This run uses the ASAP7 PDK with modified .lib files. The gates' delay, capacitance and power values were changed, so the results differ from those of the original ASAP7. The other PDK files (.lef, .gds, wire RC) are unchanged.

==> config.mk <==
export PLATFORM = asap7
export DESIGN_NAME = signed_addsub_pipe_flat
export DESIGN_NICKNAME = d
export VERILOG_FILES = /design/src/rtl/signed_addsub_pkg.sv /design/src/rtl/signed_addsub_pipe_if.sv /design/src/rtl/signed_addsub_pipe_stage.sv /design/src/rtl/signed_addsub_pipe.sv /design/src/flat_wrapper.sv
export SDC_FILE = /design/constraint.sdc
export NUM_CORES = 1
export LEC_CHECK = 0
export BC_NLDM_LIB_FILES = /design/modified/asap7sc7p5t_AO_RVT_FF_nldm_211120.lib /design/modified/asap7sc7p5t_INVBUF_RVT_FF_nldm_220122.lib /design/modified/asap7sc7p5t_OA_RVT_FF_nldm_211120.lib /design/modified/asap7sc7p5t_SIMPLE_RVT_FF_nldm_211120.lib /design/modified/asap7sc7p5t_SEQ_RVT_FF_nldm_220123.lib
export BUFFER_PORTS_ARGS = -buffer_cell BUFx2_ASAP7_75t_R
export CORE_ASPECT_RATIO = 0.9
export CORE_MARGIN = 1.2
export CORE_UTILIZATION = 40
export CORNER = BC
export CTS_CLUSTER_DIAMETER = 8
export DETAILED_ROUTE_END_ITERATION = 8
export HOLD_SLACK_MARGIN = 12.0
export PLACE_DENSITY = 0.65
export SYNTH_ARGS = -nofsm -noshare
export SYNTH_HDL_FRONTEND = slang
export SYNTH_SLANG_ARGS = --single-unit
==> constraint.sdc <==
# times in ps, capacitances in fF
create_clock -name clk -period 250 [get_ports clk]
set_input_delay 12.5 -clock clk [delete_from_list [all_inputs] [get_ports clk]]
set_output_delay 12.5 -clock clk [all_outputs]
set_load 2 [all_outputs]
==> src/rtl/signed_addsub_pkg.sv <==
`default_nettype none
// ============================================================================
//  Module   : signed_addsub_pkg
//  Purpose  : Shared constants and helpers for the signed add/sub pipeline.
//             Holds the op encoding and the saturation limit functions used
//             when SIGNED_ADDSUB_SAT_EN is defined.
//  Ports    : none (package)
//  Revision : 1.0 - initial release
// ============================================================================
package signed_addsub_pkg;

    localparam logic OP_ADD = 1'b0;
    localparam logic OP_SUB = 1'b1;

    // Largest positive two's complement value of the given width,
    // returned in a 64-bit container. Callers slice the low bits.
    function automatic logic [63:0] sat_max(input int width);
        return (64'd1 << (width - 1)) - 64'd1;
    endfunction

    // Most negative two's complement value of the given width. The low
    // 'width' bits are 1 followed by zeros.
    function automatic logic [63:0] sat_min(input int width);
        return ~((64'd1 << (width - 1)) - 64'd1);
    endfunction

endpackage : signed_addsub_pkg
`default_nettype wire

==> src/rtl/signed_addsub_pipe_if.sv <==
`default_nettype none
// ============================================================================
//  Module   : signed_addsub_pipe_if
//  Purpose  : Operand/result handshake bundle for signed_addsub_pipe.
//  Signals  : in_valid/in_ready/in_a/in_b/in_op   - operand channel
//             out_valid/out_ready/out_sum/out_ovf  - result channel
//             out_sat (only with SIGNED_ADDSUB_SAT_EN) - saturated result
//  Modports : master - operand source / result consumer side
//             slave  - the pipeline itself
//  Revision : 1.0 - initial release
// ============================================================================
interface signed_addsub_pipe_if #(
    parameter int WIDTH = 4
) ();

    logic             in_valid;
    logic             in_ready;
    logic [WIDTH-1:0] in_a;
    logic [WIDTH-1:0] in_b;
    logic             in_op;
    logic             out_valid;
    logic             out_ready;
    logic [WIDTH:0]   out_sum;
    logic             out_ovf;
`ifdef SIGNED_ADDSUB_SAT_EN
    logic [WIDTH-1:0] out_sat;
`endif

    modport master (
        output in_valid, in_a, in_b, in_op, out_ready,
        input  in_ready, out_valid, out_sum, out_ovf
`ifdef SIGNED_ADDSUB_SAT_EN
        , input out_sat
`endif
    );

    modport slave (
        input  in_valid, in_a, in_b, in_op, out_ready,
        output in_ready, out_valid, out_sum, out_ovf
`ifdef SIGNED_ADDSUB_SAT_EN
        , output out_sat
`endif
    );

endinterface : signed_addsub_pipe_if
`default_nettype wire

==> src/rtl/signed_addsub_pipe_stage.sv <==
`default_nettype none
// ============================================================================
//  Module   : addsub_pipe_stage
//  Purpose  : One elastic register slice. When 'adv' is high the slice takes
//             in_valid, and takes in_data only if in_valid is high, so the
//             data register keeps its last value across bubbles.
//  Ports    : clk, rst_n            - clock, async active-low reset
//             adv                   - slice may load this cycle
//             in_valid, in_data     - upstream contents
//             out_valid, out_data   - registered contents
//  Revision : 1.0 - initial release
// ============================================================================
module addsub_pipe_stage #(
    parameter int DW = 8
) (
    input  logic          clk,
    input  logic          rst_n,
    input  logic          adv,
    input  logic          in_valid,
    input  logic [DW-1:0] in_data,
    output logic          out_valid,
    output logic [DW-1:0] out_data
);

    logic          valid_d, valid_q;
    logic [DW-1:0] data_d,  data_q;

    always_comb begin
        valid_d = valid_q;
        data_d  = data_q;
        if (adv) begin
            valid_d = in_valid;
            if (in_valid) begin
                data_d = in_data;
            end
        end
    end

    always_ff @(posedge clk or negedge rst_n) begin
        if (!rst_n) begin
            valid_q <= 1'b0;
            data_q  <= '0;
        end else begin
            valid_q <= valid_d;
            data_q  <= data_d;
        end
    end

    assign out_valid = valid_q;
    assign out_data  = data_q;

endmodule : addsub_pipe_stage
`default_nettype wire

==> src/rtl/signed_addsub_pipe.sv <==
`default_nettype none
// ============================================================================
//  Module   : signed_addsub_pipe
//  Purpose  : Two-stage pipelined signed adder/subtractor with valid/ready
//             handshakes. Stage 1 registers the operands, stage 2 registers
//             the exact WIDTH+1-bit result and its overflow flag. A saturating
//             counter tracks delivered overflowed results.
//  Ports    : clk      - rising-edge clock
//             rst_n    - asynchronous active-low reset
//             bus      - signed_addsub_pipe_if.slave (operand/result channels)
//             cnt_clr  - synchronous clear of ovf_cnt (wins over increment)
//             ovf_cnt  - saturating count of delivered overflowed results
//  Options  : SIGNED_ADDSUB_SAT_EN adds bus.out_sat, the result clamped to
//             WIDTH bits, registered alongside out_sum.
//  Revision : 1.0 - initial release
// ============================================================================
module signed_addsub_pipe
    import signed_addsub_pkg::*;
#(
    parameter int WIDTH     = 4,
    parameter int OVF_CNT_W = 8
) (
    input  logic                 clk,
    input  logic                 rst_n,
    signed_addsub_pipe_if.slave  bus,
    input  logic                 cnt_clr,
    output logic [OVF_CNT_W-1:0] ovf_cnt
);

    localparam int S1_DW = 2 * WIDTH + 1;   // {op, a, b}
`ifdef SIGNED_ADDSUB_SAT_EN
    localparam int S2_DW = 2 * WIDTH + 2;   // {sum, ovf, sat}
    localparam logic [63:0]      SAT_MAX_FULL = sat_max(WIDTH);
    localparam logic [63:0]      SAT_MIN_FULL = sat_min(WIDTH);
    localparam logic [WIDTH-1:0] SAT_MAX      = SAT_MAX_FULL[WIDTH-1:0];
    localparam logic [WIDTH-1:0] SAT_MIN      = SAT_MIN_FULL[WIDTH-1:0];
`else
    localparam int S2_DW = WIDTH + 2;       // {sum, ovf}
`endif
    localparam logic [OVF_CNT_W-1:0] CNT_MAX = '1;

    // ------------------------------------------------------------------
    // Stall control: a stage advances when it is empty or the stage after
    // it advances. in_ready depends only on state and out_ready.
    // ------------------------------------------------------------------
    logic s1_valid;
    logic s2_valid;
    logic s1_adv;
    logic s2_adv;

    assign s2_adv       = !s2_valid || bus.out_ready;
    assign s1_adv       = !s1_valid || s2_adv;
    assign bus.in_ready = s1_adv;

    // ------------------------------------------------------------------
    // Stage 1: operand register
    // ------------------------------------------------------------------
    logic [S1_DW-1:0] s1_in;
    logic [S1_DW-1:0] s1_data;

    assign s1_in = {bus.in_op, bus.in_a, bus.in_b};

    addsub_pipe_stage #(
        .DW (S1_DW)
    ) u_stage1 (
        .clk       (clk),
        .rst_n     (rst_n),
        .adv       (s1_adv),
        .in_valid  (bus.in_valid),
        .in_data   (s1_in),
        .out_valid (s1_valid),
        .out_data  (s1_data)
    );

    // ------------------------------------------------------------------
    // Stage 2 arithmetic: sign-extend both operands by one bit so the
    // result is exact, including A - (-2^(WIDTH-1)).
    // ------------------------------------------------------------------
    logic             s1_op;
    logic [WIDTH-1:0] s1_a;
    logic [WIDTH-1:0] s1_b;
    logic [WIDTH:0]   a_ext;
    logic [WIDTH:0]   b_ext;
    logic [WIDTH:0]   sum_calc;
    logic             ovf_calc;
    logic [S2_DW-1:0] s2_in;
    logic [S2_DW-1:0] s2_data;

    assign s1_op = s1_data[2*WIDTH];
    assign s1_a  = s1_data[2*WIDTH-1:WIDTH];
    assign s1_b  = s1_data[WIDTH-1:0];
    assign a_ext = {s1_a[WIDTH-1], s1_a};
    assign b_ext = {s1_b[WIDTH-1], s1_b};

    always_comb begin
        if (s1_op == OP_SUB) begin
            sum_calc = a_ext - b_ext;
        end else begin
            sum_calc = a_ext + b_ext;
        end
    end

    // The result fits in WIDTH bits exactly when its top two bits agree.
    assign ovf_calc = sum_calc[WIDTH] ^ sum_calc[WIDTH-1];

`ifdef SIGNED_ADDSUB_SAT_EN
    logic [WIDTH-1:0] sat_calc;

    always_comb begin
        sat_calc = sum_calc[WIDTH-1:0];
        if (ovf_calc) begin
            // Bit WIDTH is the true sign of the exact result.
            sat_calc = sum_calc[WIDTH] ? SAT_MIN : SAT_MAX;
        end
    end

    assign s2_in       = {sum_calc, ovf_calc, sat_calc};
    assign bus.out_sat = s2_data[WIDTH-1:0];
    assign bus.out_sum = s2_data[S2_DW-1 -: (WIDTH + 1)];
    assign bus.out_ovf = s2_data[WIDTH];
`else
    assign s2_in       = {sum_calc, ovf_calc};
    assign bus.out_sum = s2_data[S2_DW-1 -: (WIDTH + 1)];
    assign bus.out_ovf = s2_data[0];
`endif

    addsub_pipe_stage #(
        .DW (S2_DW)
    ) u_stage2 (
        .clk       (clk),
        .rst_n     (rst_n),
        .adv       (s2_adv),
        .in_valid  (s1_valid),
        .in_data   (s2_in),
        .out_valid (s2_valid),
        .out_data  (s2_data)
    );

    assign bus.out_valid = s2_valid;

    // ------------------------------------------------------------------
    // Overflow event counter: counts delivered results only, saturates,
    // and a clear overrides a same-cycle increment.
    // ------------------------------------------------------------------
    logic                 out_xfer;
    logic [OVF_CNT_W-1:0] ovf_cnt_d;
    logic [OVF_CNT_W-1:0] ovf_cnt_q;

    assign out_xfer = s2_valid && bus.out_ready;

    always_comb begin
        ovf_cnt_d = ovf_cnt_q;
        if (cnt_clr) begin
            ovf_cnt_d = '0;
        end else if (out_xfer && bus.out_ovf && (ovf_cnt_q != CNT_MAX)) begin
            ovf_cnt_d = ovf_cnt_q + 1'b1;
        end
    end

    always_ff @(posedge clk or negedge rst_n) begin
        if (!rst_n) begin
            ovf_cnt_q <= '0;
        end else begin
            ovf_cnt_q <= ovf_cnt_d;
        end
    end

    assign ovf_cnt = ovf_cnt_q;

endmodule : signed_addsub_pipe
`default_nettype wire

==> src/flat_wrapper.sv <==
// flat-port wrapper written by rule: the top's interface ports become plain ports
module signed_addsub_pipe_flat import signed_addsub_pkg::*;
#(
    parameter int WIDTH     = 4,
    parameter int OVF_CNT_W = 8
)
  (clk, rst_n, cnt_clr, ovf_cnt, bus_in_valid, bus_in_a, bus_in_b, bus_in_op, bus_out_ready, bus_in_ready, bus_out_valid, bus_out_sum, bus_out_ovf);
  signed_addsub_pipe_if #(.WIDTH(WIDTH)) bus_i ();
  input  logic clk;
  input  logic rst_n;
  input  logic cnt_clr;
  output logic [OVF_CNT_W-1:0] ovf_cnt;
  input wire logic [$bits(bus_i.in_valid)-1:0] bus_in_valid;
  input wire logic [$bits(bus_i.in_a)-1:0] bus_in_a;
  input wire logic [$bits(bus_i.in_b)-1:0] bus_in_b;
  input wire logic [$bits(bus_i.in_op)-1:0] bus_in_op;
  input wire logic [$bits(bus_i.out_ready)-1:0] bus_out_ready;
  output wire logic [$bits(bus_i.in_ready)-1:0] bus_in_ready;
  output wire logic [$bits(bus_i.out_valid)-1:0] bus_out_valid;
  output wire logic [$bits(bus_i.out_sum)-1:0] bus_out_sum;
  output wire logic [$bits(bus_i.out_ovf)-1:0] bus_out_ovf;
  assign bus_i.in_valid = bus_in_valid;
  assign bus_i.in_a = bus_in_a;
  assign bus_i.in_b = bus_in_b;
  assign bus_i.in_op = bus_in_op;
  assign bus_i.out_ready = bus_out_ready;
  assign bus_in_ready = bus_i.in_ready;
  assign bus_out_valid = bus_i.out_valid;
  assign bus_out_sum = bus_i.out_sum;
  assign bus_out_ovf = bus_i.out_ovf;
  signed_addsub_pipe #(.WIDTH(WIDTH), .OVF_CNT_W(OVF_CNT_W)) u_core (.clk(clk), .rst_n(rst_n), .bus(bus_i), .cnt_clr(cnt_clr), .ovf_cnt(ovf_cnt));
endmodule
==> asap7_excerpts/config.mk <==
# Some lines of asap7/config.mk
# The design's config.mk overrides what is set with ?=.
export DONT_USE_CELLS          = *x1p*_ASAP7* *xp*_ASAP7*
export DONT_USE_CELLS          += SDF* ICG*
export IO_PLACER_H             ?= M4
export IO_PLACER_V             ?= M5
export PLACE_DENSITY ?= 0.60
export MIN_ROUTING_LAYER       ?= M2
export MIN_CLK_ROUTING_LAYER   ?= M4
export MAX_ROUTING_LAYER       ?= M7
==> asap7_excerpts/tech.lef <==
# Some lines of asap7/lef/asap7_tech_1x_201209.lef
LAYER M1
  TYPE ROUTING ;
  DIRECTION VERTICAL ;
  PITCH 0.036 ;
  WIDTH 0.018 ;
END M1
LAYER M2
  TYPE ROUTING ;
  DIRECTION HORIZONTAL ;
  WIDTH 0.018 ;
  PITCH 0.045 0.036 ;
END M2
LAYER M3
  TYPE ROUTING ;
  DIRECTION VERTICAL ;
  PITCH 0.036 ;
  WIDTH 0.018 ;
END M3
LAYER M4
  TYPE ROUTING ;
  DIRECTION HORIZONTAL ;
  PITCH 0.048 ;
  WIDTH 0.024 ;
END M4
LAYER M5
  TYPE ROUTING ;
  DIRECTION VERTICAL ;
  PITCH 0.048 ;
  WIDTH 0.024 ;
END M5
LAYER M6
  TYPE ROUTING ;
  DIRECTION HORIZONTAL ;
  PITCH 0.064 ;
  WIDTH 0.032 ;
END M6
LAYER M7
  TYPE ROUTING ;
  DIRECTION VERTICAL ;
  PITCH 0.064 ;
  WIDTH 0.032 ;
  TYPE ROUTING ;
  DIRECTION VERTICAL ;
END M7
# Some lines of asap7/lef/asap7sc7p5t_28_R_1x_220121a.lef
SITE asap7sc7p5t
  CLASS CORE ;
  SIZE 0.054 BY 0.270 ;
END asap7sc7p5t
==> asap7_excerpts/setRC.tcl <==
# Some lines of asap7/setRC.tcl
# kohm/um and fF/um, for estimates until the routed wires are extracted.
set_layer_rc -layer M2 -resistance 4.62311E-02 -capacitance 1.84542E-01
set_layer_rc -layer M3 -resistance 3.63251E-02 -capacitance 1.53955E-01
set_layer_rc -layer M4 -resistance 2.03083E-02 -capacitance 1.89434E-01
set_layer_rc -layer M5 -resistance 1.93005E-02 -capacitance 1.71593E-01
set_layer_rc -layer M6 -resistance 1.18619E-02 -capacitance 1.76146E-01
set_layer_rc -layer M7 -resistance 1.25311E-02 -capacitance 1.47030E-01
set_wire_rc -signal -resistance 3.23151E-02 -capacitance 1.73323E-01
set_wire_rc -clock -resistance 5.13971E-02 -capacitance 1.44549E-01
==> asap7_excerpts/modified/cells.lib <==
/* modified .lib (not the original values) */
/* An excerpt, not the whole library; the values are the modified ones that the flow read. Cells:
   for some kinds of gate, the type with the most instances after synthesis of the first run. It
   also covers part of the worst setup path after synthesis of the first run. Some of that path's
   arcs have their delay table, with only the index points near the path's slews and loads. Where
   several tables fit an arc's edges, the slowest sets its delay; tables that set no delay on this
   path are left out. The other tables are samples, cut to their first index points. All files have
   the units and conditions of the first. Everything else is left out. */
/* /design/modified/asap7sc7p5t_AO_RVT_FF_nldm_211120.lib (modified) */
library (asap7sc7p5t_AO_RVT_FF_nldm_211120) {
  delay_model : table_lookup;
  capacitive_load_unit (1,ff);
  leakage_power_unit : "1pW";
  time_unit : "1ps";
  voltage_unit : "1V";
  input_threshold_pct_fall : 50;
  input_threshold_pct_rise : 50;
  nom_voltage : 0.77;
  output_threshold_pct_fall : 50;
  output_threshold_pct_rise : 50;
  slew_lower_threshold_pct_fall : 10;
  slew_lower_threshold_pct_rise : 10;
  slew_upper_threshold_pct_fall : 90;
  slew_upper_threshold_pct_rise : 90;
  lu_table_template (delay_template_7x7_x1) {
    variable_1 : input_net_transition;
    variable_2 : total_output_net_capacitance;
  }
  power_lut_template (power_template_7x7_x1) {
    variable_1 : input_transition_time;
    variable_2 : total_output_net_capacitance;
  }
  cell (AO21x1_ASAP7_75t_R) {
    area : 0.08748;
    leakage_power () {
      value : 152.548;
    }
    pin (Y) {
      direction : output;
      function : "(A1 * A2) + (B)";
      max_capacitance : 46.08;
      timing () {
        related_pin : "A1";
        timing_sense : positive_unate;
        timing_type : combinational;
        cell_rise (delay_template_7x7_x1) {
          index_1 ("5, 10");
          index_2 ("0.72, 1.44, 2.88");
          values ( \
            "10.3366, 12.2435, 15.659", \
            "11.0726, 12.9826, 16.3936" \
          );
        }
      }
      internal_power () {
        related_pin : "B";
        when : "(!A1 * !A2)";
        rise_power (power_template_7x7_x1) {
          index_1 ("5, 10, 20");
          index_2 ("0.72, 1.44, 2.88");
          values ( \
            "0.0934222, 0.0978173, 0.101629", \
            "0.0889365, 0.092553, 0.096498", \
            "0.08631, 0.0895883, 0.0937545" \
          );
        }
      }
    }
    pin (A1) {
      direction : input;
      capacitance : 0.458806;
    }
    pin (A2) {
      direction : input;
      capacitance : 0.469288;
    }
    pin (B) {
      direction : input;
      capacitance : 0.469503;
    }
  }
}
/* /design/modified/asap7sc7p5t_INVBUF_RVT_FF_nldm_220122.lib (modified) */
library (asap7sc7p5t_INVBUF_RVT_FF_nldm_211120) {
  lu_table_template (delay_template_7x7_x1) {
    variable_1 : input_net_transition;
    variable_2 : total_output_net_capacitance;
  }
  cell (BUFx2_ASAP7_75t_R) {
    area : 0.0729;
    leakage_power () {
      value : 93.9369;
    }
    pin (Y) {
      direction : output;
      function : "A";
      max_capacitance : 92.16;
      timing () {
        related_pin : "A";
        timing_sense : positive_unate;
        timing_type : combinational;
        cell_rise (delay_template_7x7_x1) {
          index_1 ("5, 10, 20");
          index_2 ("2.88, 5.76, 11.52");
          values ( \
            "9.84477, 12.5105, 17.5545", \
            "10.8432, 13.5106, 18.5537", \
            "12.6101, 15.2707, 20.3131" \
          );
        }
      }
    }
    pin (A) {
      direction : input;
      capacitance : 0.450093;
    }
  }
  cell (INVx1_ASAP7_75t_R) {
    area : 0.04374;
    leakage_power () {
      value : 76.9742;
    }
    pin (Y) {
      direction : output;
      function : "!A";
      max_capacitance : 46.08;
      timing () {
        related_pin : "A";
        timing_sense : negative_unate;
        timing_type : combinational;
        cell_fall (delay_template_7x7_x1) {
          index_1 ("5, 10, 20, 40");
          index_2 ("1.44, 2.88, 5.76, 11.52");
          values ( \
            "5.03924, 7.68619, 12.9554, 23.467", \
            "6.27, 8.98206, 14.1999, 24.692", \
            "8.02656, 11.3435, 16.7869, 27.204", \
            "10.2832, 14.7685, 21.5274, 32.3165" \
          );
        }
      }
    }
    pin (A) {
      direction : input;
      capacitance : 0.670042;
    }
  }
}
/* /design/modified/asap7sc7p5t_OA_RVT_FF_nldm_211120.lib (modified) */
library (asap7sc7p5t_OA_RVT_FF_nldm_211120) {
  lu_table_template (delay_template_7x7_x1) {
    variable_1 : input_net_transition;
    variable_2 : total_output_net_capacitance;
  }
  cell (OA21x2_ASAP7_75t_R) {
    area : 0.10206;
    leakage_power () {
      value : 158.647;
    }
    pin (Y) {
      direction : output;
      function : "(A1 * B) + (A2 * B)";
      max_capacitance : 92.16;
      timing () {
        related_pin : "A2";
        timing_sense : positive_unate;
        timing_type : combinational;
        cell_rise (delay_template_7x7_x1) {
          index_1 ("5, 10, 20");
          index_2 ("1.44, 2.88");
          values ( \
            "14.1493, 16.5109", \
            "15.4311, 17.7924", \
            "17.9665, 20.3216" \
          );
        }
      }
    }
    pin (A1) {
      direction : input;
      capacitance : 0.680193;
    }
    pin (A2) {
      direction : input;
      capacitance : 0.713339;
    }
    pin (B) {
      direction : input;
      capacitance : 0.699953;
    }
  }
}
/* /design/modified/asap7sc7p5t_SIMPLE_RVT_FF_nldm_211120.lib (modified) */
library (asap7sc7p5t_SIMPLE_RVT_FF_nldm_250407) {
  lu_table_template (delay_template_7x7) {
    variable_1 : input_net_transition;
    variable_2 : total_output_net_capacitance;
  }
  power_lut_template (power_template_7x7) {
    variable_1 : input_transition_time;
    variable_2 : total_output_net_capacitance;
  }
  cell (AND2x2_ASAP7_75t_R) {
    area : 0.08748;
    cell_leakage_power : 123.376;
    leakage_power () {
      value : 123.376;
    }
    pin (Y) {
      direction : output;
      function : "(A * B)";
      max_capacitance : 92.16;
      timing () {
        related_pin : "A";
        timing_sense : positive_unate;
        timing_type : combinational;
        cell_rise (delay_template_7x7) {
          index_1 ("5, 10, 20");
          index_2 ("1.44, 2.88");
          values ( \
            "12.3142, 14.4228", \
            "13.1362, 15.2427", \
            "14.6031, 16.7208" \
          );
        }
      }
    }
    pin (A) {
      direction : input;
      capacitance : 0.593803;
    }
    pin (B) {
      direction : input;
      capacitance : 0.605862;
    }
  }
  cell (FAx1_ASAP7_75t_R) {
    area : 0.20412;
    cell_leakage_power : 197.785;
    leakage_power () {
      value : 197.785;
    }
    pin (CON) {
      direction : output;
      function : "(!A * !B) + (!A * !CI) + (!B * !CI)";
      max_capacitance : 46.08;
      timing () {
        related_pin : "B";
        timing_sense : negative_unate;
        timing_type : combinational;
        when : "(!A * CI)";
        cell_rise (delay_template_7x7) {
          index_1 ("5, 10, 20, 40");
          index_2 ("0.72, 1.44, 2.88, 5.76");
          values ( \
            "10.3334, 12.9846, 18.1451, 28.3039", \
            "11.2572, 13.943, 19.1428, 29.3483", \
            "13.2928, 15.9781, 21.2153, 31.4786", \
            "16.9023, 20.0755, 25.5239, 35.8234" \
          );
        }
      }
    }
    pin (SN) {
      direction : output;
      function : "(A * B * !CI) + (A * !B * CI) + (!A * B * CI) + (!A * !B * !CI)";
      max_capacitance : 46.08;
    }
    pin (A) {
      direction : input;
      capacitance : 1.94112;
    }
    pin (B) {
      direction : input;
      capacitance : 2.12988;
    }
    pin (CI) {
      direction : input;
      capacitance : 1.56873;
    }
  }
  cell (NAND2x1_ASAP7_75t_R) {
    area : 0.08748;
    cell_leakage_power : 139.474;
    leakage_power () {
      value : 139.474;
    }
    pin (Y) {
      direction : output;
      function : "(!A) + (!B)";
      max_capacitance : 46.08;
      timing () {
        related_pin : "A";
        timing_sense : negative_unate;
        timing_type : combinational;
        cell_rise (delay_template_7x7) {
          index_1 ("5, 10");
          index_2 ("0.72, 1.44");
          values ( \
            "5.50601, 6.92761", \
            "6.66973, 8.09982" \
          );
        }
      }
    }
    pin (A) {
      direction : input;
      capacitance : 0.776866;
    }
    pin (B) {
      direction : input;
      capacitance : 0.777996;
    }
  }
  cell (NOR2x1_ASAP7_75t_R) {
    area : 0.08748;
    cell_leakage_power : 54.13;
    leakage_power () {
      value : 54.13;
    }
    pin (Y) {
      direction : output;
      function : "(!A * !B)";
      max_capacitance : 46.08;
      timing () {
        related_pin : "A";
        timing_sense : negative_unate;
        timing_type : combinational;
        cell_rise (delay_template_7x7) {
          index_1 ("5, 10");
          index_2 ("0.72, 1.44, 2.88");
          values ( \
            "5.69748, 7.28375, 10.3863", \
            "6.72087, 8.35777, 11.4758" \
          );
        }
      }
    }
    pin (A) {
      direction : input;
      capacitance : 0.795291;
    }
    pin (B) {
      direction : input;
      capacitance : 0.806059;
    }
  }
  cell (OR3x1_ASAP7_75t_R) {
    area : 0.08748;
    cell_leakage_power : 99.7452;
    leakage_power () {
      value : 99.7452;
    }
    pin (Y) {
      direction : output;
      function : "(A) + (B) + (C)";
      max_capacitance : 46.08;
      timing () {
        related_pin : "A";
        timing_sense : positive_unate;
        timing_type : combinational;
        cell_rise (delay_template_7x7) {
          index_1 ("5, 10");
          index_2 ("0.72, 1.44");
          values ( \
            "5.09262, 6.15371", \
            "5.81002, 6.87245" \
          );
        }
      }
    }
    pin (A) {
      direction : input;
      capacitance : 0.53603;
    }
    pin (B) {
      direction : input;
      capacitance : 0.502813;
    }
    pin (C) {
      direction : input;
      capacitance : 0.52994;
    }
  }
  cell (TIEHIx1_ASAP7_75t_R) {
    area : 0.04374;
    cell_leakage_power : 0.942682;
    leakage_power () {
      value : 0.942682;
    }
    pin (H) {
      direction : output;
      function : "1";
    }
  }
  cell (XNOR2x2_ASAP7_75t_R) {
    area : 0.16038;
    cell_leakage_power : 185.238;
    leakage_power () {
      value : 185.238;
    }
    pin (Y) {
      direction : output;
      function : "(A * B) + (!A * !B)";
      max_capacitance : 92.16;
      timing () {
        related_pin : "B";
        timing_sense : negative_unate;
        timing_type : combinational;
        when : "!A";
        cell_fall (delay_template_7x7) {
          index_1 ("5, 10, 20, 40");
          index_2 ("1.44, 2.88, 5.76");
          values ( \
            "19.4024, 21.4522, 24.8105", \
            "20.3505, 22.3963, 25.7541", \
            "21.8596, 23.9064, 27.2718", \
            "23.9475, 25.9755, 29.312" \
          );
        }
      }
      internal_power () {
        related_pin : "B";
        rise_power (power_template_7x7) {
          index_1 ("5, 10, 20");
          index_2 ("1.44, 2.88");
          values ( \
            "0.948132, 0.963095", \
            "0.939075, 0.953142", \
            "0.933584, 0.947933" \
          );
        }
      }
    }
    pin (A) {
      direction : input;
      capacitance : 0.800858;
    }
    pin (B) {
      direction : input;
      capacitance : 0.750612;
    }
  }
}
/* /design/modified/asap7sc7p5t_SEQ_RVT_FF_nldm_220123.lib (modified) */
library (asap7sc7p5t_SEQ_RVT_FF_nldm_220123) {
  lu_table_template (delay_template_7x7) {
    variable_1 : input_net_transition;
    variable_2 : total_output_net_capacitance;
  }
  power_lut_template (passive_power_template_7x1) {
    variable_1 : input_transition_time;
  }
  cell (DFFASRHQNx1_ASAP7_75t_R) {
    area : 0.37908;
    leakage_power () {
      value : 226.898;
    }
    pin (QN) {
      direction : output;
      function : "IQN";
      max_capacitance : 46.08;
      timing () {
        related_pin : "CLK";
        timing_sense : non_unate;
        timing_type : rising_edge;
        cell_rise (delay_template_7x7) {
          index_1 ("5, 10, 20");
          index_2 ("0.72, 1.44");
          values ( \
            "29.1857, 31.9759", \
            "30.3826, 33.1808", \
            "32.5218, 35.3203" \
          );
        }
      }
    }
    pin (CLK) {
      direction : input;
      capacitance : 0.472963;
      internal_power () {
        when : "(!D * !RESETN * !SETN * !QN)";
        rise_power (passive_power_template_7x1) {
          index_1 ("5, 10, 20");
          values ( \
            "0.34119, 0.336253, 0.331471" \
          );
        }
      }
    }
    pin (D) {
      direction : input;
      capacitance : 0.586023;
    }
    pin (RESETN) {
      direction : input;
      capacitance : 0.754734;
    }
    pin (SETN) {
      direction : input;
      capacitance : 1.09459;
    }
    ff (IQN,IQNN) {
      clear : "!SETN";
      clocked_on : "CLK";
      next_state : "!D";
      preset : "!RESETN";
    }
  }
}
Results with the modified .lib:
### Cells and area after synthesis of the first run, for the excerpt's cell types

Instances and area
* DFFASRHQNx1: number 25, area of all instances 9.477 sq um
* INVx1: number 23, area of all instances 1.006 sq um
* AO21x1: number 12, area of all instances 1.050 sq um
* NAND2x1: number 12, area of all instances 1.050 sq um
* NOR2x1: number 12, area of all instances 1.050 sq um
* OA21x2: number 9, area of all instances 0.919 sq um
* OR3x1: number 9, area of all instances 0.787 sq um
* XNOR2x2: number 7, area of all instances 1.123 sq um
* AND2x2: number 6, area of all instances 0.525 sq um
* BUFx2: number 4, area of all instances 0.292 sq um
* FAx1: number 2, area of all instances 0.408 sq um
* TIEHIx1: number 1, area of all instances 0.044 sq um
* types not in the excerpt (15): number 20, area of all instances 2.654 sq um
* all cells: number 142, area of all instances 20.383 sq um

### Slew, load and delay along the worst setup path after synthesis of the first run

Ideal clock, no wire load.

* path type: register to register
* launch clock arrival: 0.0 ps

Arcs
* DFFASRHQNx1: timing arc CLK->QN, transitions rise->rise, input slew 0.0 ps, fanout 1, load capacitance 0.45 fF, cell delay 26.9 ps
* BUFx2: timing arc A->Y, transitions rise->rise, input slew 9.1 ps, fanout 6, load capacitance 4.37 fF, cell delay 12.1 ps
* INVx1: timing arc A->Y, transitions rise->fall, input slew 10.4 ps, fanout 2, load capacitance 1.51 fF, cell delay 6.5 ps
* NAND2x1: timing arc A->Y, transitions fall->rise, input slew 7.9 ps, fanout 1, load capacitance 0.75 fF, cell delay 6.2 ps
* XNOR2x2: timing arc B->Y, transitions rise->fall, input slew 7.2 ps, fanout 1, load capacitance 2.13 fF, cell delay 20.8 ps
* FAx1: timing arc B->CON, transitions fall->rise, input slew 8.3 ps, fanout 4, load capacitance 2.35 fF, cell delay 16.9 ps
* INVx1: timing arc A->Y, transitions rise->fall, input slew 28.9 ps, fanout 3, load capacitance 3.32 fF, cell delay 13.8 ps
* FAx1: timing arc B->CON, transitions fall->rise, input slew 17.6 ps, fanout 1, load capacitance 0.75 fF, cell delay 12.9 ps
* XNOR2x2: timing arc B->Y, transitions rise->fall, input slew 17.9 ps, fanout 1, load capacitance 0.68 fF, cell delay 20.5 ps
* XNOR2x2: timing arc B->Y, transitions fall->rise, input slew 5.3 ps, fanout 2, load capacitance 2.02 fF, cell delay 16.8 ps
* XNOR2x1: timing arc B->Y, transitions rise->rise, input slew 8.4 ps, fanout 1, load capacitance 0.71 fF, cell delay 11.8 ps
* OA21x2: timing arc A2->Y, transitions rise->rise, input slew 9.0 ps, fanout 1, load capacitance 0.59 fF, cell delay 13.8 ps

* arrival time: 178.9 ps
* required time: 238.5 ps
* slack: 59.5 ps

Results with the modified .lib:
==> results.cfg, run 1 <==
[sta]
fin_crit_ps = 205.6
slew_violations = 0
finalSetupViolCount = 0
holdWs_ps = 11.87
tns_ps = 0
worst_pin_slew_ps = 57.46
finalCritPeriodShare = 0.8223
fin_worst_skew_ps = 2.297
rsz0062_at_grt = no
hold_violations = 0
max_freq_mhz = 4865
relSlewSlack = 0.8204

[run_status]
outcome = complete, no violations

[cts]
cts_tree = built
cts_buffers = 3
path_clk_slew_ps = 19
post-cts-setup-buffers = 0
root_buffer = BUFx2
clk_latency_ps = 23
cts_max_level = 1
cts.sinks = 25
cts.path.max_buffers = 2

[logic_synthesis]
syn-mean-instance-area_um2 = 0.1435
synth_area_um2 = 20.38
async_flop_share = 1.000
ys_seq_area_frac = 0.4649
synth_top_area_frac = 0.4649
syn_inst = 142
ys_types = 27
yosys.area.top_type = DFFASRHQNx1
synthMostInstantiatedCell = DFFASRHQNx1
synth_common_cells = 25 x DFFASRHQNx1, 23 x INVx1, 12 x AO21x1, 12 x NAND2x1, 12 x NOR2x1
synth_ff_type = DFFASRHQNx1
yosys-top-cells-area = DFFASRHQNx1 46%, XNOR2x2 5.5%, AO21x1 5.2%, NAND2x1 5.2%, NOR2x1 5.2%
synth-seq-cells = 25
yosys_warnings = 1

[global_route]
grt_max_degree = 26
gr-total-overflow = 0
grt_pass1_wl_um = 662
grt_use_total = 0.05467
grt_pass1_vias = 1532

[pwr]
power.net_switching_w = 0.0001533
p_seq_frac = 0.414
pwr-share-clk = 0.147
p_comb_frac = 0.439
p_leak_nw = 17.84
swShare = 0.3527
power_density_nw_per_um2 = 15590
p_int_w = 0.0002814
ir_worst_vdd_uv = 2908

[placed_design]
portBuffers = 29
hpwl_um = 280.3
dp_cells = 238
place_area_um2 = 24.51
gp_congestion = 0.5314

[layout]
final_area_um2 = 27.89
nets = 253
post-route-util = 0.5776
fillCellCount = 279
num_antenna_cells = 0
layout-drive-gt1-share = 0.4237
areaGrowthSynthToFinish_pct = 36.84
finalNonFillerCells = 284

[setup_path]
critPathRequiredTime_ps = 264
worstPathMaxFanout = 6
start_kind = flop
arrival_ps = 219
rrSetupSlack_ps = 44
critPathKind = flop to flop
crit_path_end_kind = flop

[route]
drt-total-wl_um = 379
ant_nets = 0
wire_per_inst_um = 1.335
first_pass_iters = 2
vias_per_cell = 5.275
drt-initial-drc-count = 23
num_vias = 1498
drc = 0

[floorplanning]
fp.dieW_um = 9.924
core_area_um2 = 48.29
die_area_um2 = 91.02
ios = 30
rows = 24
chipHeight_um = 9.172
initial_core_util = 0.4221

[worst_hold_path]
min_path_type = primary input to async pin

[job]
cap_violations = 0
==> worst max-delay path: stages (launching register included) <==
cell	delay (ps)
DFFASRHQNx1	45
INVx1	10
NAND2x1	7
XNOR2x2	21
FAx1	18
INVx1	15
FAx1	14
XNOR2x2	21
XNOR2x2	17
XNOR2x1	12
OA21x2	14
==> cells in the final DEF, fill, tap and decap left out <==
cell	netlist	final
TIEHIx1	1	25
AO32x1	1	1
AOI211x1	2	2
AO21x1	12	12
OR3x1	9	9
DFFASRHQNx1	25	25
FAx1	2	2
AO33x2	1	1
OAI21x1	2	2
BUFx2	4	74
AND5x1	1	1
AO221x1	1	1
NOR3x1	1	1
NAND2x1	12	12
AOI21x1	1	1
OA21x2	9	9
AND2x2	6	6
NOR2x1	12	12
XNOR2x2	7	7
OR2x2	1	1
NAND3x1	1	1
OR4x1	1	1
AND3x1	3	3
XNOR2x1	2	2
INVx1	23	23
XOR2x2	1	1
BUFx4	0	1
==> final cells by class <==
class	count	area, um^2	share of cell area
sequential	25	9.477	0.3398
multi-input combinational	88	9.419	0.3377
timing repair buffer	71	5.176	0.1856
tap	48	1.400	0.05018
tie	25	1.094	0.03921
inverter	23	1.006	0.03607
clock buffer	4	0.3208	0.01150
==> power by group through the flow <==
stage	Combinational, W	Sequential (W)	Clock (W)
floorplan	0.000150	0.000177	0
global placement	0.000173	0.000184	0
detailed placement	0.000175	0.000184	0
CTS	0.000192	0.000181	0.0000642
global route	0.000202	0.000183	0.0000696
finish	0.000191	0.000180	0.0000638
==> per-stage QoR <==
stage / setup slack [ps] / total power (W)
global placement: 52.07 / 0.0003564
CTS: 44.19 / 0.0004366
detailed placement: 47.75 / 0.0003593
global route: 36.53 / 0.0004541
floorplan: 59.53 / 0.0003261
finish: 44.43 / 0.0004347
==> cell families after synthesis <==
family	Yosys count	synth area share
simple gates	47	0.2110
compound gates	29	0.1509
buf+inv	28	0.07082
flops	25	0.4649
xor+xnor	10	0.08011
fa+ha+maj	2	0.02003
other cells	1	0.002146
==> layer usage <==
layer  global-route usage  routed length, um  share of wire  vias up
M4                0.01649                 23          0.061       20
M1                      -                  -              -      609
M2                 0.1107                141           0.37      799
M7                      0                  0              0        -
M3                 0.1167                197           0.52       70
M5                0.01953                 16          0.042        0
M6                      0                  0              0        0
==> worst paths after layout <==
| kind | from | end | cells after the start |
|---|---|---|---|
| max | u_core.u_stage1.out_data[0] | u_core.u_stage2.out_data[0] | 10 |
| min in group clk | bus_out_ready | u_core.u_stage1.out_valid | 5 |
| min reg2reg | u_core.u_stage2.out_data[5] | u_core.u_stage2.out_data[5] | 2 |
| max reg2reg | u_core.u_stage1.out_data[0] | u_core.u_stage2.out_data[0] | 10 |
| min | rst_n | u_core.ovf_cnt[3] | 4 |
| max in group asynchronous | rst_n | u_core.ovf_cnt[0] | 4 |
==> state kept, by name, indices dropped and copies added, names as in the netlist <==
register                   cells
u_core.u_stage1.out_valid      1
u_core.u_stage2.out_valid      1
u_core.u_stage1.out_data       9
u_core.u_stage2.out_data       6
u_core.ovf_cnt                 8
==> timing repair <==
item	4_1_cts	5_1_grt
endpoints found under the hold margin	44	0
hold buffers	42	0
gates resized for setup	0	0
Power figures use the tool's default switching activity.
==> run 2, diff against run 1 <==
--- a/config.mk
+++ b/config.mk
@@ -5,6 +5,7 @@
 export SDC_FILE = /design/constraint.sdc
 export NUM_CORES = 1
 export LEC_CHECK = 0
+export ABC_AREA = 1
 export BC_NLDM_LIB_FILES = /design/modified/asap7sc7p5t_AO_RVT_FF_nldm_211120.lib /design/modified/asap7sc7p5t_INVBUF_RVT_FF_nldm_220122.lib /design/modified/asap7sc7p5t_OA_RVT_FF_nldm_211120.lib /design/modified/asap7sc7p5t_SIMPLE_RVT_FF_nldm_211120.lib /design/modified/asap7sc7p5t_SEQ_RVT_FF_nldm_220123.lib
 export BUFFER_PORTS_ARGS = -buffer_cell BUFx2_ASAP7_75t_R
 export CORE_ASPECT_RATIO = 0.9
@@ -14,7 +15,7 @@
 export CTS_CLUSTER_DIAMETER = 8
 export DETAILED_ROUTE_END_ITERATION = 8
 export HOLD_SLACK_MARGIN = 12.0
-export PLACE_DENSITY = 0.65
+export PLACE_DENSITY = 0.67
 export SYNTH_ARGS = -nofsm -noshare
 export SYNTH_HDL_FRONTEND = slang
 export SYNTH_SLANG_ARGS = --single-unit
==> constraint.sdc (replaced) <==
# times in ps, capacitances in fF
create_clock -name clk -period 176 [get_ports clk]
set_input_delay 8.8 -clock clk [delete_from_list [all_inputs] [get_ports clk]]
set_output_delay 8.8 -clock clk [all_outputs]
set_load 2 [all_outputs]
Results with the modified .lib:
==> run 2 against run 1 <==
Global-route usage shrank 0.080 points. Critical endpoint unchanged. Sequential power is 41% higher. Area after synthesis is 13% higher. Sequential cell count did not move. Combinational power up 50%. Critical path type unchanged. Routed wire length rose by 6.3%. Clock power is 30% higher. Non-clock buffer count is 3 higher. Sequential share of layout area down 3.0 points. Via count grew 12%. First-iteration DRC count is 13% higher.
==> results.cfg, run 2 <==
[logic_synthesis]
synth_ff_type = DFFASRHQNx1
syn_inst = 168
async_flop_share = 1.000
synth_common_cells = 26 x INVx1, 25 x DFFASRHQNx1, 19 x NAND2x1
yosys.area.top_type = DFFASRHQNx1
yosys_warnings = 1
synth_area_um2 = 22.98
syn-mean-instance-area_um2 = 0.1368
synth-seq-cells = 25
synthMostInstantiatedCell = INVx1
ys_seq_area_frac = 0.4124
synth_top_area_frac = 0.4124
yosys-top-cells-area = DFFASRHQNx1 41%, NAND2x1 7.2%, AO21x1 4.9%, INVx1 4.9%, NAND3x1 4.9%
ys_types = 26

[job]
cap_violations = 0

[placed_design]
portBuffers = 29
post-place-ws_ps = 2.803
dp_cells = 269
hpwl_um = 290.1
gp_congestion = 0.5532

[global_route]
gr-total-overflow = 0
grt_pass1_vias = 1629
grt_pass1_wl_um = 694
grt_max_degree = 26
grt_use_total = 0.05387

[setup_path]
crit_path_top_delay_cell = DFFASRHQNx1
arrival_ps = 187
critPathRequiredTime_ps = 189
worstReg2RegStart = u_core.u_stage1.out_data[1]
path_buf_inv = 2
critPathKind = flop to flop
max_stage_delay_ps = 35
cp_top_family = simple AND/OR/NAND/NOR gates
r2r-end = u_core.u_stage2.out_data[0]
r2r_cells = 13
rrSetupSlack_ps = 2
worstPathMaxFanout = 2
cp_common_cell = NAND2x1
worst-path-stages = 13
crit_end = u_core.u_stage2.out_data[0]
start_kind = flop
path_cells = NAND2x1, NAND2x1, OA22x2, FAx1, INVx1, FAx1, XOR2x2, INVx1, NAND3x1, NAND2x1, NOR2x1, AOI21x1, NAND2x1
startpoint = u_core.u_stage1.out_data[1]
crit_path_end_kind = flop

[cts]
cts_buffers = 3
cts.sinks = 25
path_clk_slew_ps = 20
cts_tree = built
clk_latency_ps = 23
cts.path.max_buffers = 2
cts-resized-gates = 0
root_buffer = BUFx2
cts_max_level = 1

[worst_hold_path]
min_path_type = primary input to flop

[route]
drc = 0
route.m4.wl_um = 23
first_pass_iters = 4
num_vias = 1679
drt-total-wl_um = 403
vias_per_cell = 5.347
wl_m3_um = 187
m2Wirelength_um = 172
drt-initial-drc-count = 26
ant_nets = 0
wire_per_inst_um = 1.283

[floorplanning]
fp.dieW_um = 10.39
rows = 26
initial_core_util = 0.4123
ios = 30
die_area_um2 = 99.63
chipHeight_um = 9.590
core_area_um2 = 55.72

[layout]
largest_register_ffs = 9
finalNonFillerCells = 314
num_antenna_cells = 0
post-route-util = 0.5495
layout-drive-gt1-share = 0.4008
fillCellCount = 337
layout_commonest_cell = BUFx2
nets = 279
mostFrequentLayoutCells = 71 x BUFx2, 26 x INVx1, 25 x DFFASRHQNx1, 25 x TIEHIx1, 19 x NAND2x1
areaGrowthSynthToFinish_pct = 33.25

[sta]
rsz0062_at_grt = yes
hold_violations = 0
relSlewSlack = 0.8309
worst_pin_slew_ps = 54.11
finalCritPeriodShare = 0.9882
max_freq_mhz = 5750
slew_violations = 0
fin_crit_ps = 173.9
setup_ws_ps = 2.074
finalSetupViolCount = 0
fin_worst_skew_ps = 1.956

[run_status]
outcome = complete, no violations

[pwr]
power_density_nw_per_um2 = 20370
power.net_switching_w = 0.0002406
p_seq_frac = 0.407
p_int_w = 0.0003830
swShare = 0.3858
pwr-share-clk = 0.133
p_leak_nw = 21.37
ir_worst_vdd_uv = 5436
p_comb_frac = 0.460
## run 2: cell count changes in the layout (fill, tap and decap cells not counted), sizes merged, moves of 2 or more
cell / delta
AND3: +4
BUF: +2
XOR2: +5
OR4: +9
NAND3: +6
OA21: -6
NAND2: +14
AND2: -6
AOI21: +4
XNOR2: -8
OR2: +3
INV: +6
AOI211: -2
## run 2: per-layer routing
layer / GRT usage / up-vias / part of all wire
M6: 0 / 0 / 0
M5: 0.02263 / 0 / 0.045
M1: - / 692 / -
M2: 0.1210 / 906 / 0.43
M7: 0 / - / 0
M3: 0.1057 / 61 / 0.46
M4: 0.01278 / 20 / 0.057
## run 2: cells by family after synthesis
kind of cell	Yosys count	synth area share
fa+ha+maj	2	0.01777
buf+inv	36	0.08439
xor+xnor	7	0.04886
flops	25	0.4124
compound gates	23	0.09962
other cells	1	0.001904
simple gates	74	0.3350
## run 2: what timing repair did
item,4_1_cts,5_1_grt
pin swaps,0,1
setup buffers,1,1
endpoints found under the hold margin,44,0
setup endpoints to repair,1,1
hold buffers,39,0
## run 2: cell type report
type / count / area (um^2) / share of cell area
repair buffers: 74 / 5.482 / 0.1790
multi-input cells: 106 / 11.52 / 0.3762
well taps: 52 / 1.516 / 0.04952
clock inverters: 1 / 0.05832 / 0.001905
inverters: 28 / 1.254 / 0.04095
flip-flops and latches: 25 / 9.477 / 0.3095
clock buffers: 3 / 0.2187 / 0.007143
tie cells: 25 / 1.094 / 0.03571
## run 2: stage by stage
stage / area [um^2] / total power, W / TNS (ps) / hold slack (ps)
floorplan: 24.03 / 0.0004729 / -2.640 / -4.554
global placement: 27.32 / 0.0005243 / 0 / 14.65
detailed placement: 27.32 / 0.0005256 / 0 / 14.61
CTS: 30.53 / 0.0006260 / 0 / 14.64
global route: 30.62 / 0.0006544 / -7.660 / 15.68
finish: 30.62 / 0.0006236 / 0 / 15.03
## run 2: worst min path at each step
stage,depth (start not counted),slack [ps],end,start
finish,5,15,u_core.u_stage1.out_valid,bus_out_ready
global route,5,16,u_core.u_stage1.out_valid,bus_out_ready
CTS,5,15,u_core.u_stage1.out_valid,bus_out_ready
global placement,1,15,u_core.ovf_cnt[7],rst_n
detailed placement,1,15,u_core.ovf_cnt[7],rst_n
floorplan,0,-5,u_core.ovf_cnt[0],rst_n
## run 2: worst min-delay path, stage by stage
cell and delay (ps):
BUFx2 6, BUFx2 7, BUFx2 8, OR3x1 12, NAND2x1 5
## run 2: power by group through the flow
stage               combinational [W]  sequential [W]  clock (W)
floorplan                    0.000218        0.000255          0
global placement             0.000265        0.000259          0
detailed placement           0.000266        0.000260          0
CTS                          0.000286        0.000254  0.0000853
global route                 0.000307        0.000257  0.0000900
finish                       0.000287        0.000254  0.0000829
==> run 3, diff against run 2 <==
--- a/config.mk
+++ b/config.mk
@@ -9,7 +9,7 @@
 export BC_NLDM_LIB_FILES = /design/modified/asap7sc7p5t_AO_RVT_FF_nldm_211120.lib /design/modified/asap7sc7p5t_INVBUF_RVT_FF_nldm_220122.lib /design/modified/asap7sc7p5t_OA_RVT_FF_nldm_211120.lib /design/modified/asap7sc7p5t_SIMPLE_RVT_FF_nldm_211120.lib /design/modified/asap7sc7p5t_SEQ_RVT_FF_nldm_220123.lib
 export BUFFER_PORTS_ARGS = -buffer_cell BUFx2_ASAP7_75t_R
 export CORE_ASPECT_RATIO = 0.9
-export CORE_MARGIN = 1.2
+export CORE_MARGIN = 1.5
 export CORE_UTILIZATION = 40
 export CORNER = BC
 export CTS_CLUSTER_DIAMETER = 8
Results with the modified .lib:
==> run 3 against run 2 <==
Cell count rose by 0.32%. First-iteration DRC count shrank 46%. Routed wire length grew 1.7%. Clock skew grew 0.44 ps. Sequential power about the same. Setup slack improved by 2.5 ps. Non-clock buffer count up 1. Clock-buffer cell count unchanged. Clock power is 2% higher. Sequential share of layout area down 0.10 points. Fmax is 1.4% higher. Register-to-register slack improved by 2 ps. Largest power group unchanged.
==> results.cfg, run 3 (synthesized netlist as in run 2, its figures left out) <==
[run_status]
outcome = complete, no violations

[pwr]
power.net_switching_w = 0.0002438
ir_worst_vdd_uv = 5809
p_comb_frac = 0.463
pwr-share-clk = 0.134
swShare = 0.3875
power_density_nw_per_um2 = 20480
p_int_w = 0.0003852
p_leak_nw = 21.50
p_seq_frac = 0.403
power_w = 0.0006290

[cts]
cts_max_level = 1
root_buffer = BUFx2
cts_buffers = 3
cts_tree = built
path_clk_slew_ps = 21
cts.sinks = 25
cts.path.max_buffers = 2
clk_latency_ps = 23

[setup_path]
cp_top_family = simple AND/OR/NAND/NOR gates
critPathRequiredTime_ps = 190
start_kind = flop
arrival_ps = 186
path_cells = NAND2x1, NAND2x1, OA22x2, FAx1, INVx1, FAx1, XOR2x2, INVx2, NAND3x1, NAND2x1, NOR2x1, AOI21x1, NAND2x1
max_stage_delay_ps = 35
worstPathMaxFanout = 2
path_buf_inv = 2
crit_path_end_kind = flop
crit_path_top_delay_cell = DFFASRHQNx1
r2r_cells = 13
critPathKind = flop to flop
cp_common_cell = NAND2x1
worst-path-stages = 13

[floorplanning]
ios = 30
die_area_um2 = 112.0
fp.dieW_um = 10.99
rows = 26
chipHeight_um = 10.19
core_area_um2 = 55.72
initial_core_util = 0.4123

[layout]
areaGrowthSynthToFinish_pct = 33.69
post-route-util = 0.5513
finalNonFillerCells = 315
layout-drive-gt1-share = 0.4068
mostFrequentLayoutCells = 71 x BUFx2, 25 x INVx1, 25 x DFFASRHQNx1, 25 x TIEHIx1, 19 x NAND2x1
layout_commonest_cell = BUFx2
num_antenna_cells = 0
nets = 280
largest_register_ffs = 9

[sta]
hold_violations = 0
finalSetupViolCount = 0
worst_pin_slew_ps = 53.82
relSlewSlack = 0.8318
slew_violations = 0
tns_ps = 0
finalCritPeriodShare = 0.9743
holdWs_ps = 14.52
rsz0062_at_grt = yes
fin_crit_ps = 171.5
max_freq_mhz = 5832
fin_worst_skew_ps = 2.399

[route]
drc = 0
first_pass_iters = 2
vias_per_cell = 5.314
drt-initial-drc-count = 14
wire_per_inst_um = 1.302
ant_nets = 0
num_vias = 1674
drt-total-wl_um = 410

[global_route]
gr-total-overflow = 0
grt_pass1_vias = 1630
grt_pass1_wl_um = 690
grt_use_total = 0.04703
grt_max_degree = 26

[placed_design]
hpwl_um = 301.9
dp_cells = 269
portBuffers = 29
gp_congestion = 0.5130

[worst_hold_path]
worstHoldPathCells = 5
min_path_type = primary input to flop

[job]
cap_violations = 0
==> run 3: cell types whose count changed in the layout (fill, tap and decap cells not counted), sizes merged <==
cell	change
BUF	+1
==> run 3: area by class of cell <==
cell class                      count  area (um^2)
Fill cell                         329        25.00
Timing Repair Buffer               75        5.570
Clock buffer                        3       0.2187
Tie cell                           25        1.094
Clock inverter                      1      0.05832
Sequential cell                    25        9.477
Tap cell                           52        1.516
Inverter                           28        1.268
Multi-Input combinational cell    106        11.52
==> run 3: worst paths after layout <==
check,slack [ps],endpoint,startpoint
setup reg to reg,5,u_core.u_stage2.out_data[0],u_core.u_stage1.out_data[1]
hold reg to reg,29,u_core.u_stage2.out_data[4],u_core.u_stage2.out_data[4]
min in group asynchronous,15,u_core.ovf_cnt[5],rst_n
setup / recovery,5,u_core.u_stage2.out_data[0],u_core.u_stage1.out_data[1]
max in group asynchronous,146,u_core.u_stage1.out_data[2],rst_n
hold / removal,15,u_core.u_stage1.out_valid,bus_out_ready
==> run 3: power groups by stage <==
stage	clock (W)	combinational [W]	sequential [W]
after CTS	0.0000865	0.000287	0.000254
after global placement	0	0.000266	0.000259
final	0.0000844	0.000291	0.000254
after floorplan	0	0.000218	0.000255
after global routing	0.0000910	0.000309	0.000255
after detailed placement	0	0.000267	0.000259
==> run 3: worst min-delay path: cells and delay by family <==
family / cells / cell delay (ps)
buf+inv: 3 / 21
simple gates: 2 / 18
==> run 3: layer usage <==
layer	vias up	GRT usage	routed length (um)
M2	903	0.1020	167
M3	59	0.09269	194
M6	0	0	0
M5	0	0.01567	15
M1	694	-	-
M7	-	0	0
M4	18	0.01814	33
==> run 3: repair_timing <==
item	4_1_cts	5_1_grt
cloned	0	0
endpoints found under the hold margin	44	0
resized for setup	0	1
pin swaps	0	1
setup buffers	1	2
hold buffers	39	0
setup endpoints to repair	1	1
==> run 3: per-stage QoR <==
step | instance area, um^2 | setup slack (ps)
2_1_floorplan | 24.03 | -2.640
3_3_place_gp | 27.32 | 4.735
3_5_place_dp | 27.32 | 1.226
4_1_cts | 30.53 | 0.6105
5_1_grt | 30.72 | -2.968
6_report | 30.72 | 4.529
